==> src/rtl/truth_table_sweeper_if.sv <==
// Signal bundle between the sweeper and whatever drives/observes it:
// the control inputs, the function-under-test output, the generated
// stimulus and the result fields.
interface truth_table_sweeper_if;
    logic        start;
    logic        abort;
    logic        x_in;
    logic        a;
    logic        b;
    logic        c;
    logic        d;
    logic        busy;
    logic        done;
    logic        pass;
    logic [15:0] table_out;
    logic [4:0]  err_count;
    logic [3:0]  first_err_idx;
    logic        first_err_valid;

    // Controller / board side: issues commands and supplies x_in.
    modport master (
        output start, abort, x_in,
        input  a, b, c, d, busy, done, pass,
        input  table_out, err_count, first_err_idx, first_err_valid
    );

    // Sweeper side.
    modport slave (
        input  start, abort, x_in,
        output a, b, c, d, busy, done, pass,
        output table_out, err_count, first_err_idx, first_err_valid
    );
endinterface

==> src/rtl/truth_table_sweeper.sv <==
// Truth-table sweeper: walks a 4-input function block through all 16
// input combinations, samples its output after a settle time, and
// compares the measured table against EXPECTED.
module truth_table_sweeper #(
    parameter int          SETTLE_CYC = 2,
    parameter logic [15:0] EXPECTED   = 16'h0000
) (
    input  logic                 clk,
    input  logic                 rst_n,
    truth_table_sweeper_if.slave bus
);

    typedef enum logic [1:0] {IDLE, SETTLE, SAMPLE, DONE} state_t;

    localparam logic [3:0] SETTLE_LOAD = 4'(SETTLE_CYC - 1);

    state_t      state, state_n;
    logic [3:0]  idx, idx_n;
    logic [3:0]  cnt, cnt_n;
    logic [3:0]  stim, stim_n;
    logic        busy, busy_n;
    logic        done, done_n;
    logic        pass, pass_n;
    logic [15:0] table_r, table_n;
    logic [4:0]  err, err_n;
    logic [3:0]  first_idx, first_idx_n;
    logic        first_valid, first_valid_n;
    logic        mismatch;

    // Every output is a register, so the comb block computes the next
    // value of the whole register set and this block just latches it.
    always_ff @(posedge clk or negedge rst_n) begin
        if (!rst_n) begin
            state       <= IDLE;
            idx         <= '0;
            cnt         <= '0;
            stim        <= '0;
            busy        <= 1'b0;
            done        <= 1'b0;
            pass        <= 1'b0;
            table_r     <= '0;
            err         <= '0;
            first_idx   <= '0;
            first_valid <= 1'b0;
        end else begin
            state       <= state_n;
            idx         <= idx_n;
            cnt         <= cnt_n;
            stim        <= stim_n;
            busy        <= busy_n;
            done        <= done_n;
            pass        <= pass_n;
            table_r     <= table_n;
            err         <= err_n;
            first_idx   <= first_idx_n;
            first_valid <= first_valid_n;
        end
    end

    // Next-state logic. Abort beats sampling; pass is decided on the edge
    // into DONE from the error count that already includes index 15.
    always_comb begin
        state_n       = state;
        idx_n         = idx;
        cnt_n         = cnt;
        stim_n        = stim;
        busy_n        = busy;
        done_n        = 1'b0;
        pass_n        = pass;
        table_n       = table_r;
        err_n         = err;
        first_idx_n   = first_idx;
        first_valid_n = first_valid;
        mismatch      = 1'b0;

        case (state)
            IDLE: begin
                if (bus.start) begin
                    idx_n         = '0;
                    table_n       = '0;
                    err_n         = '0;
                    first_idx_n   = '0;
                    first_valid_n = 1'b0;
                    pass_n        = 1'b0;
                    cnt_n         = SETTLE_LOAD;
                    stim_n        = '0;
                    busy_n        = 1'b1;
                    state_n       = SETTLE;
                end
            end
            SETTLE: begin
                if (bus.abort) begin
                    state_n = IDLE;
                    stim_n  = '0;
                    busy_n  = 1'b0;
                    pass_n  = 1'b0;
                end else if (cnt == 4'd0) begin
                    state_n = SAMPLE;
                end else begin
                    cnt_n = cnt - 4'd1;
                end
            end
            SAMPLE: begin
                if (bus.abort) begin
                    state_n = IDLE;
                    stim_n  = '0;
                    busy_n  = 1'b0;
                    pass_n  = 1'b0;
                end else begin
                    table_n[idx] = bus.x_in;
                    mismatch     = (bus.x_in != EXPECTED[idx]);
                    err_n        = err + 5'(mismatch);
                    if (mismatch && !first_valid) begin
                        first_idx_n   = idx;
                        first_valid_n = 1'b1;
                    end
                    if (idx == 4'd15) begin
                        state_n = DONE;
                        stim_n  = '0;
                        busy_n  = 1'b0;
                        done_n  = 1'b1;
                        pass_n  = (err_n == 5'd0);
                    end else begin
                        idx_n   = idx + 4'd1;
                        stim_n  = idx + 4'd1;
                        cnt_n   = SETTLE_LOAD;
                        state_n = SETTLE;
                    end
                end
            end
            DONE: begin
                state_n = IDLE;
            end
            default: begin
                state_n = IDLE;
            end
        endcase
    end

    assign bus.a               = stim[3];
    assign bus.b               = stim[2];
    assign bus.c               = stim[1];
    assign bus.d               = stim[0];
    assign bus.busy            = busy;
    assign bus.done            = done;
    assign bus.pass            = pass;
    assign bus.table_out       = table_r;
    assign bus.err_count       = err;
    assign bus.first_err_idx   = first_idx;
    assign bus.first_err_valid = first_valid;

endmodule
==> src/flat_wrapper.sv <==
// flat-port wrapper written by rule: the top's interface ports become plain ports
module truth_table_sweeper_flat 
#(
    parameter int          SETTLE_CYC = 2,
    parameter logic [15:0] EXPECTED   = 16'h0000
)
  (clk, rst_n, bus_start, bus_abort, bus_x_in, bus_a, bus_b, bus_c, bus_d, bus_busy, bus_done, bus_pass, bus_table_out, bus_err_count, bus_first_err_idx, bus_first_err_valid);
  truth_table_sweeper_if bus_i ();
  input  logic clk;
  input  logic rst_n;
  input wire logic [$bits(bus_i.start)-1:0] bus_start;
  input wire logic [$bits(bus_i.abort)-1:0] bus_abort;
  input wire logic [$bits(bus_i.x_in)-1:0] bus_x_in;
  output wire logic [$bits(bus_i.a)-1:0] bus_a;
  output wire logic [$bits(bus_i.b)-1:0] bus_b;
  output wire logic [$bits(bus_i.c)-1:0] bus_c;
  output wire logic [$bits(bus_i.d)-1:0] bus_d;
  output wire logic [$bits(bus_i.busy)-1:0] bus_busy;
  output wire logic [$bits(bus_i.done)-1:0] bus_done;
  output wire logic [$bits(bus_i.pass)-1:0] bus_pass;
  output wire logic [$bits(bus_i.table_out)-1:0] bus_table_out;
  output wire logic [$bits(bus_i.err_count)-1:0] bus_err_count;
  output wire logic [$bits(bus_i.first_err_idx)-1:0] bus_first_err_idx;
  output wire logic [$bits(bus_i.first_err_valid)-1:0] bus_first_err_valid;
  assign bus_i.start = bus_start;
  assign bus_i.abort = bus_abort;
  assign bus_i.x_in = bus_x_in;
  assign bus_a = bus_i.a;
  assign bus_b = bus_i.b;
  assign bus_c = bus_i.c;
  assign bus_d = bus_i.d;
  assign bus_busy = bus_i.busy;
  assign bus_done = bus_i.done;
  assign bus_pass = bus_i.pass;
  assign bus_table_out = bus_i.table_out;
  assign bus_err_count = bus_i.err_count;
  assign bus_first_err_idx = bus_i.first_err_idx;
  assign bus_first_err_valid = bus_i.first_err_valid;
  truth_table_sweeper #(.SETTLE_CYC(SETTLE_CYC), .EXPECTED(EXPECTED)) u_core (.clk(clk), .rst_n(rst_n), .bus(bus_i));
endmodule
==> config.mk <==
export PLATFORM = ihp-sg13g2
export DESIGN_NAME = truth_table_sweeper_flat
export DESIGN_NICKNAME = d
export VERILOG_FILES = /design/src/rtl/truth_table_sweeper_if.sv /design/src/rtl/truth_table_sweeper.sv /design/src/flat_wrapper.sv
export SDC_FILE = /design/constraint.sdc
export NUM_CORES = 1
export LEC_CHECK = 0
export ABC_AREA = 1
export BUFFER_PORTS_ARGS = -buffer_cell sg13g2_buf_2
export CAP_MARGIN = 20
export CELL_PAD_IN_SITES_DETAIL_PLACEMENT = 1
export CELL_PAD_IN_SITES_GLOBAL_PLACEMENT = 2
export CORE_MARGIN = 20
export CORE_UTILIZATION = 30
export DETAILED_ROUTE_END_ITERATION = 10
export PLACE_DENSITY = 0.78
export SYNTH_ARGS = -nofsm -noshare
export SYNTH_HDL_FRONTEND = slang
export SYNTH_SLANG_ARGS = --single-unit
==> constraint.sdc <==
create_clock -name clk -period 1.1 [get_ports clk]
set_input_delay 0.22 -clock clk [delete_from_list [all_inputs] [get_ports clk]]
set_output_delay 0.22 -clock clk [all_outputs]
set_load 0.005 [all_outputs]
==> flow_summary.toml, run 1 <==
[status]
status = "complete, no violations"

[grt]
grtUsagemetal4 = 0
grt_pass1_vias = 2088
grt_max_degree = 9
grt_pass1_wl_mm = 13.1
grt_overflow = 0
antenna_found_initial = 0
use_metal3 = 0.0817
grt_util_metal2 = 0.120
track_usage = 0.0494
top_usage_layer = "Metal2"

[synth]
synth.avg_cell_area_um2 = 14.7
synth_cell_types = 21
yosysSeqAreaShare = 0.539
netlist_area_um2 = 3900
ys_seq_elements = 43
yosys_warnings = 1
synth_compound_area_frac = 0.144
syn_nets = 271
muxShareOfSynthArea = 0
yosys.area_share.simple = 0.212
synth_comb_area_leader = "simple AND/OR/NAND/NOR gates"
synth_cells = 266
synthXorXnorAreaFrac = 0.0149

[worst_setup_path]
cp.required_ns = 1.20
r2r_cells = 9
arrival_ns = 1.10
critPathMaxStageDelay_ns = 0.20
crit_family = "simple AND/OR/NAND/NOR gates"
setup.worst_path.end_class = "register"
crit_chain = "inv_4 -> nand2_2 -> nor2_2 -> inv_2 -> nand2_2 -> nand3_1 -> buf_4 -> buf_4 -> o21ai_1"
critPathMaxFanout = 6
path_class = "reg2reg"
cp-start-kind = "register"
worst_path_max_delay_cell = "dfrbpq_2"
crit_buf_inv = 4
cp.depth = 9

[cts]
cts_tree = "built"
clockBufferDepth = 2
worstSkewPairLatency_ns = 0.23
cts_max_level = 3
cts_root_buf = "buf_4"
clk_pin_slew_ns = 0.05
clock_sinks = 43
numCtsBuffers = 9

[flow_run]
max_cap_violations = 0

[final_layout]
nets = 351
final_common_cell = "nand2_1"
diodes = 0
layout_common_cells = "56 x nand2_1, 53 x o21ai_1, 48 x inv_1, 41 x dfrbpq_1, 40 x buf_2"
final_area_um2 = 4690
synthToLayoutAreaGrowth_pct = 20.1
layout-drive-gt1-share = 0.201
fillers = 936
stdcell_count = 349
final_util = 0.376

[sta]
maxSlewHeadroom = 0.902
drv_fanout = 0
fin_tns_setup_ns = 0
final-setup-viol-count = 0
slew_violations = 0
finalHoldViolations = 0
period_share = 0.908
layout_min_cycle_time_ns = 0.999
skew_ns = 0.00528
fmax_mhz = 1000
grt_setup_unrepaired = "true"
tightest_slew_ns = 0.245

[route]
drcViolationCount = 0
drtIter0Drc = 65
routed_via_density = 5.48
avgRoutedWirePerCell_um = 23.8
postRouteAntennaNets = 0
first_pass_iters = 4
vias = 1913
drt-total-wl_mm = 8.30

[place]
place_congestion = 0.493
dp_hpwl_mm = 6.41
placed_area_um2 = 4410
placed_cells = 326
port_buffers = 37

[floorplanning]
die_area_um2 = 23700
row_count = 29
initial_core_util = 0.313
nWellTaps = 0
ioPinCount = 38
die_h_um = 154
die_x_um = 154
core_area_um2 = 12500

[hold_path]
hold_path_class = "in2reg"
hold_depth = 3

[pwr]
irDropWorstVdd_uv = 8450
p_leak_nw = 469
power_density_nw_per_um2 = 854
==> worst paths after layout <==
kind	from	endpoint	slack [ns]
worst max-delay path	u_core.state[0]	u_core.bus.table_out[9]	0.10
worst min-delay path	bus_start	u_core.bus.busy	0.20
worst max register to register	u_core.state[0]	u_core.bus.table_out[9]	0.10
worst min register to register	u_core.bus.table_out[2]	u_core.bus.table_out[2]	0.29
max in group asynchronous	rst_n	u_core.bus.table_out[15]	0.55
min in group asynchronous	rst_n	u_core.bus.first_err_idx[1]	0.23
==> per-stage QoR <==
stage / hold slack [ns] / power, W / setup slack [ns]
floorplan: 0.274 / 0.00297 / 0.134
global placement: 0.278 / 0.00329 / 0.0616
detailed placement: 0.283 / 0.00330 / 0.0400
CTS: 0.187 / 0.00398 / 0.0379
global route: 0.182 / 0.00423 / -0.00485
finish: 0.199 / 0.00400 / 0.101
==> cell families after synthesis <==
group	Yosys count
simple gates	107
flops	43
buf+inv	52
xor+xnor	4
compound gates	60
==> where the power goes <==
group	total, W	internal [W]	switching (W)
logic	0.000940	0.000345	0.000595
registers	0.00239	0.00232	0.0000652
clock network	0.000679	0.000314	0.000364
==> worst min-delay path, delay by kind of cell <==
| kind | cells | cell delay [ns] |
|---|---|---|
| and+or+nand+nor | 2 | 0.11 |
| buffers and inverters | 1 | 0.07 |
==> repair_timing <==
| item | in CTS | in global routing |
|---|---|---|
| hold buffers | 0 | 0 |
| setup buffers | 0 | 9 |
| gates resized for setup | 0 | 12 |
| endpoints found under the setup margin | 0 | 20 |
==> registers in the layout, indices dropped and copies added, names as in the netlist <==
signal and cells:
u_core.state 2, u_core.stim 4, u_core.bus.table_out 16, u_core.bus.busy 1, u_core.bus.done 1, u_core.cnt 4
u_core.bus.first_err_valid 1, u_core.bus.pass 1, u_core.idx 4, u_core.bus.err_count 5, u_core.bus.first_err_idx 4
==> cell type report <==
type,instances,area (um^2),share of cell area
sequential,43,2110,0.450
multi-input combinational,171,1480,0.315
clock buffer,9,131,0.0279
clock inverter,5,27.2,0.00580
inverter,46,259,0.0553
timing repair buffer,75,686,0.146
==> layer usage <==
metal / up-vias / part of all wire / wire (um)
Metal5: - / 0 / 0
Metal4: 0 / 0.0060 / 50
Metal3: 10 / 0.46 / 3850
Metal2: 871 / 0.53 / 4400
Metal1: 1032 / - / -
==> synth_stat cells, drive strengths merged <==
library cell  count  area, um^2
a21oi             2        18.1
nor3              4        36.3
o21ai            53         481
nor2             30         221
nand2            62         468
xnor2             4        58.1
inv              46         258
and2              1        9.07
nor2b             2        18.1
nand4             1        10.9
buf               6        92.5
dfrbpq           43        2110
a21o              5        63.5
nand3             7        63.5
No activity file was read; power rests on OpenSTA's default activity.
==> run 2: changes to the inputs <==
ABC_AREA = unset   (was 1)
PLACE_DENSITY = 0.77   (was 0.78)
==> flow_summary.toml, run 2 <==
[place]
place_congestion = 0.486
placed_cells = 316
dp_hpwl_mm = 6.83
port_buffers = 37
post-place-ws_ns = 0.0337

[synth]
yosys.area.top_type = "dfrbpq_1"
synth_cell_types = 28
netlist_top_cells_count = "48 x o21ai_1, 43 x dfrbpq_1, 28 x a21oi_1"
synth_cells = 249
synthTopCellsByArea = "dfrbpq_1 53%, o21ai_1 11%, a21oi_1 6.4%, nand2_1 4.2%, nor2_1 2.4%"
yosysSeqAreaShare = 0.529
synth.avg_cell_area_um2 = 16.0
netlist_area_um2 = 3980
synth_top_area_frac = 0.529
ys_seq_elements = 43
ys.flop_type = "dfrbpq_1"
synth.most_common_cell = "o21ai_1"
syn_nets = 254
yosys_warnings = 1

[route]
wl_metal3_mm = 3.86
vias = 1994
drcViolationCount = 0
postRouteAntennaNets = 0
routed_via_density = 6.04
wl_metal2_mm = 4.79
metal4_length_um = 4
drtIter0Drc = 104
first_pass_iters = 3
avgRoutedWirePerCell_um = 26.2
drt-total-wl_mm = 8.65

[pwr]
p_leak_nw = 479
power_density_nw_per_um2 = 795
irDropWorstVdd_uv = 4800

[worst_setup_path]
crit_chain = "buf_1 -> or3_1 -> buf_4 -> buf_8 -> o21ai_1 -> o21ai_1"
path_class = "reg2reg"
critPathMaxFanout = 8
arrival_ns = 1.12
cp-start-kind = "register"
cp.required_ns = 1.21
critPathMaxStageDelay_ns = 0.21
crit_path_frequent_cell = "o21ai_1"
worst_path_max_delay_cell = "dfrbpq_1"
setup.worst_path.end_class = "register"

[grt]
grt_overflow = 0
track_usage = 0.0517
grt_pass1_vias = 2231
grt_pass1_wl_mm = 14.0
antenna_found_initial = 0
grt_max_degree = 9

[sta]
finalHoldViolations = 0
period_share = 0.923
skew_ns = 0.00702
holdWs_ns = 0.254
fmax_mhz = 985
tightest_slew_ns = 0.261
fin_tns_setup_ns = 0
final-setup-viol-count = 0
slew_violations = 0
layout_min_cycle_time_ns = 1.01
grt_setup_unrepaired = "false"
layout_setup_ws_ns = 0.0852
maxSlewHeadroom = 0.896
drv_fanout = 0

[cts]
cts-hold-fix-buffers = 0
worstSkewPairLatency_ns = 0.23
numCtsBuffers = 9
cts_root_buf = "buf_4"
postCtsSetupBuffers = 0
clockBufferDepth = 2
cts_max_level = 3
clock_sinks = 43
cts_tree = "built"
clk_pin_slew_ns = 0.05

[final_layout]
layout_common_cells = "48 x o21ai_1, 43 x buf_2, 43 x dfrbpq_1, 31 x buf_1, 28 x a21oi_1"
nets = 332
stdcell_count = 330
largest_reg_flops = 16
multiInputGateArea_um2 = 1650
synthToLayoutAreaGrowth_pct = 19.6
fillers = 915
diodes = 0
final_common_cell = "o21ai_1"
layout-drive-gt1-share = 0.200
final_util = 0.378
ff_latch_area_um2 = 2110

[floorplanning]
core_area_um2 = 12600
initial_core_util = 0.317
die_x_um = 155
nWellTaps = 0
die_h_um = 155
row_count = 29
ioPinCount = 38
die_area_um2 = 24100

[flow_run]
max_cap_violations = 0

[hold_path]
hold_path_class = "in2async"

[status]
status = "complete, no violations"
## run 2: worst max-delay path: cells and delay by family (launching register included)
kind / cells / cell delay [ns]
compound gates: 2 / 0.16
buf+inv: 3 / 0.32
flops: 1 / 0.21
simple gates: 1 / 0.20
## run 2: final cells by class
type                       instances  share of cell area
clock buffer                       9              0.0274
clock inverter                     5             0.00572
multi-input combinational        175               0.347
inverter                          16              0.0183
sequential                        43               0.443
timing repair buffer              82               0.159
## run 2: metal layers
metal,vias to the layer above,GRT usage,part of all wire
Metal3,4,0.0806,0.45
Metal2,921,0.132,0.55
Metal4,0,0,0.00046
Metal1,1069,-,-
Metal5,-,0,0
## run 2: per-stage QoR
step	instance area, um^2	power [W]
after floorplan	3980	0.00283
after global placement	4590	0.00312
after detailed placement	4590	0.00314
after CTS	4750	0.00381
after global routing	4760	0.00396
final	4760	0.00378
## run 2: logic make-up after synthesis
| kind of cell | share of synthesized area |
|---|---|
| AO/OA/AOI/OAI | 0.213 |
| AND/OR/NAND/NOR | 0.182 |
| flip-flops | 0.529 |
| XOR/XNOR | 0.00729 |
| multiplexers | 0.00912 |
| buffers and inverters | 0.0593 |
## run 2: path summary, 6_finish.rpt
check / startpoint / end / slack (ns) / cells after the start
max: u_core.state[0] / u_core.bus.table_out[4] / 0.09 / 6
min: rst_n / u_core.bus.busy / 0.25 / 1
max reg2reg: u_core.state[0] / u_core.bus.table_out[4] / 0.09 / 6
min reg2reg: u_core.bus.first_err_valid / u_core.bus.first_err_valid / 0.30 / 2
max in group asynchronous: rst_n / u_core.bus.table_out[4] / 0.56 / 3
min in group clk: bus_abort / u_core.state[1] / 0.28 / 3
## run 2: timing repair
action,4_1_cts,5_1_grt
resized for setup,0,3
setup endpoints to repair,0,6
endpoints found under the hold margin,0,0
## run 2: power by group
part           switching (W)  internal (W)
clock               0.000364      0.000314
sequential         0.0000707       0.00228
combinational       0.000426      0.000330
==> run 3: changes to the inputs <==
CTS_BUF_LIST = sg13g2_buf_8   (was unset)
==> flow_summary.toml, run 3 (synthesis results as in run 2) <==
[worst_setup_path]
ff2ff_setup_slack_ns = 0.09
cp-start-kind = "register"
critPathMaxFanout = 8
path_class = "reg2reg"
setup.worst_path.end_class = "register"
arrival_ns = 1.06
r2r-start = "u_core.state[0]"
cp.required_ns = 1.15
r2r_cells = 6
rr_endpoint = "u_core.bus.table_out[4]"

[grt]
grt_max_degree = 9
grt_pass1_vias = 2237
antenna_found_initial = 0
track_usage = 0.0518
grt_overflow = 0
grt_pass1_wl_mm = 14.1

[sta]
slew_violations = 0
drv_fanout = 0
tightest_slew_ns = 0.262
final-setup-viol-count = 0
skew_ns = 0.00354
fmax_mhz = 992
grt_setup_unrepaired = "false"
layout_min_cycle_time_ns = 1.01
period_share = 0.916
finalHoldViolations = 0
holdWs_ns = 0.293
fin_tns_setup_ns = 0
maxSlewHeadroom = 0.896

[floorplanning]
initial_core_util = 0.317
die_h_um = 155
row_count = 29
die_area_um2 = 24100
ioPinCount = 38
die_x_um = 155
core_area_um2 = 12600
nWellTaps = 0

[status]
status = "complete, no violations"

[route]
first_pass_iters = 4
drt-total-wl_mm = 8.61
vias = 1993
drcViolationCount = 0
postRouteAntennaNets = 0
drtIter0Drc = 96
avgRoutedWirePerCell_um = 26.1
routed_via_density = 6.04

[cts]
cts_root_buf = "buf_8"
clk_pin_slew_ns = 0.03
cts_tree = "built"
cts_max_level = 3
clockBufferDepth = 2
cts-hold-fix-buffers = 0
worstSkewPairLatency_ns = 0.17
clock_sinks = 43
numCtsBuffers = 9

[hold_path]
worstHoldEndpoint = "u_core.bus.first_err_valid"
hold_depth = 2
min_from = "u_core.bus.first_err_valid"
hold_path_class = "reg2reg"

[final_layout]
layout_common_cells = "48 x o21ai_1, 43 x buf_2, 43 x dfrbpq_1, 31 x buf_1, 28 x a21oi_1"
multiInputGateArea_um2 = 1650
layout-drive-gt1-share = 0.197
nets = 332
largest_reg_flops = 16
fillers = 910
final_common_cell = "o21ai_1"
synthToLayoutAreaGrowth_pct = 21.5
diodes = 0
ff_latch_area_um2 = 2110
final_util = 0.385

[flow_run]
max_cap_violations = 0

[pwr]
irDropWorstVdd_uv = 4530
power_density_nw_per_um2 = 856
p_leak_nw = 477

[place]
port_buffers = 37
dp_hpwl_mm = 6.83
place_congestion = 0.486
-- run 3: changes by cell type in the layout (fill, tap and decap cells not counted) --
cell	change
nor2b_1	+1
nor2b_2	-1
buf_8	+9
buf_4	-9
-- run 3: per-stage QoR --
step	total power, W	setup WS (ns)	instance area (um^2)	instances
final	0.00414	0.0919	4840	330
after global routing	0.00433	0.00914	4840	330
after CTS	0.00417	0.0528	4830	330
after detailed placement	0.00314	0.0337	4590	316
after global placement	0.00312	0.0538	4590	316
after floorplan	0.00283	0.129	3980	249
-- run 3: repair_timing --
item                       4_1_cts  5_1_grt
setup endpoints to repair        0        5
setup buffers                    0        0
resized for setup                0        2
-- run 3: worst max-delay path by stage --
stage                                    end            start  cells past startpoint  slack, ns
floorplan                      u_core.cnt[0]  u_core.state[1]                      5       0.13
finish               u_core.bus.table_out[4]  u_core.state[0]                      6       0.09
CTS                 u_core.bus.table_out[10]  u_core.state[1]                      4       0.05
global route         u_core.bus.table_out[4]    u_core.idx[2]                      5      0.009
global placement     u_core.bus.table_out[2]        bus_abort                      7       0.05
detailed placement   u_core.bus.table_out[4]        bus_abort                      7       0.03
-- run 3: layout make-up --
class	instances	share of cell area
clock buffers	9	0.0439
flip-flops and latches	43	0.435
clock inverters	5	0.00563
multi-input cells	175	0.340
inverters	16	0.0180
repair buffers	82	0.157
-- run 3: where the power goes --
part / internal [W] / switching [W] / total [W]
sequential: 0.00229 / 0.0000704 / 0.00236
combinational: 0.000330 / 0.000428 / 0.000758
clock: 0.000615 / 0.000410 / 0.00103
total: 0.00323 / 0.000909 / 0.00414
-- run 3: per-layer routing --
metal | GRT usage | wire length, um | vias to the layer above
Metal1 | - | - | 1071
Metal2 | 0.133 | 4760 | 916
Metal3 | 0.0807 | 3830 | 6
Metal4 | 0 | 22 | 0
Metal5 | 0 | 0 | -
-- run 3: critical path: stages, from the launching register on --
cell	delay, ns
dfrbpq_1	0.20
buf_1	0.12
or3_1	0.20
buf_4	0.11
buf_8	0.09
o21ai_1	0.10
o21ai_1	0.06
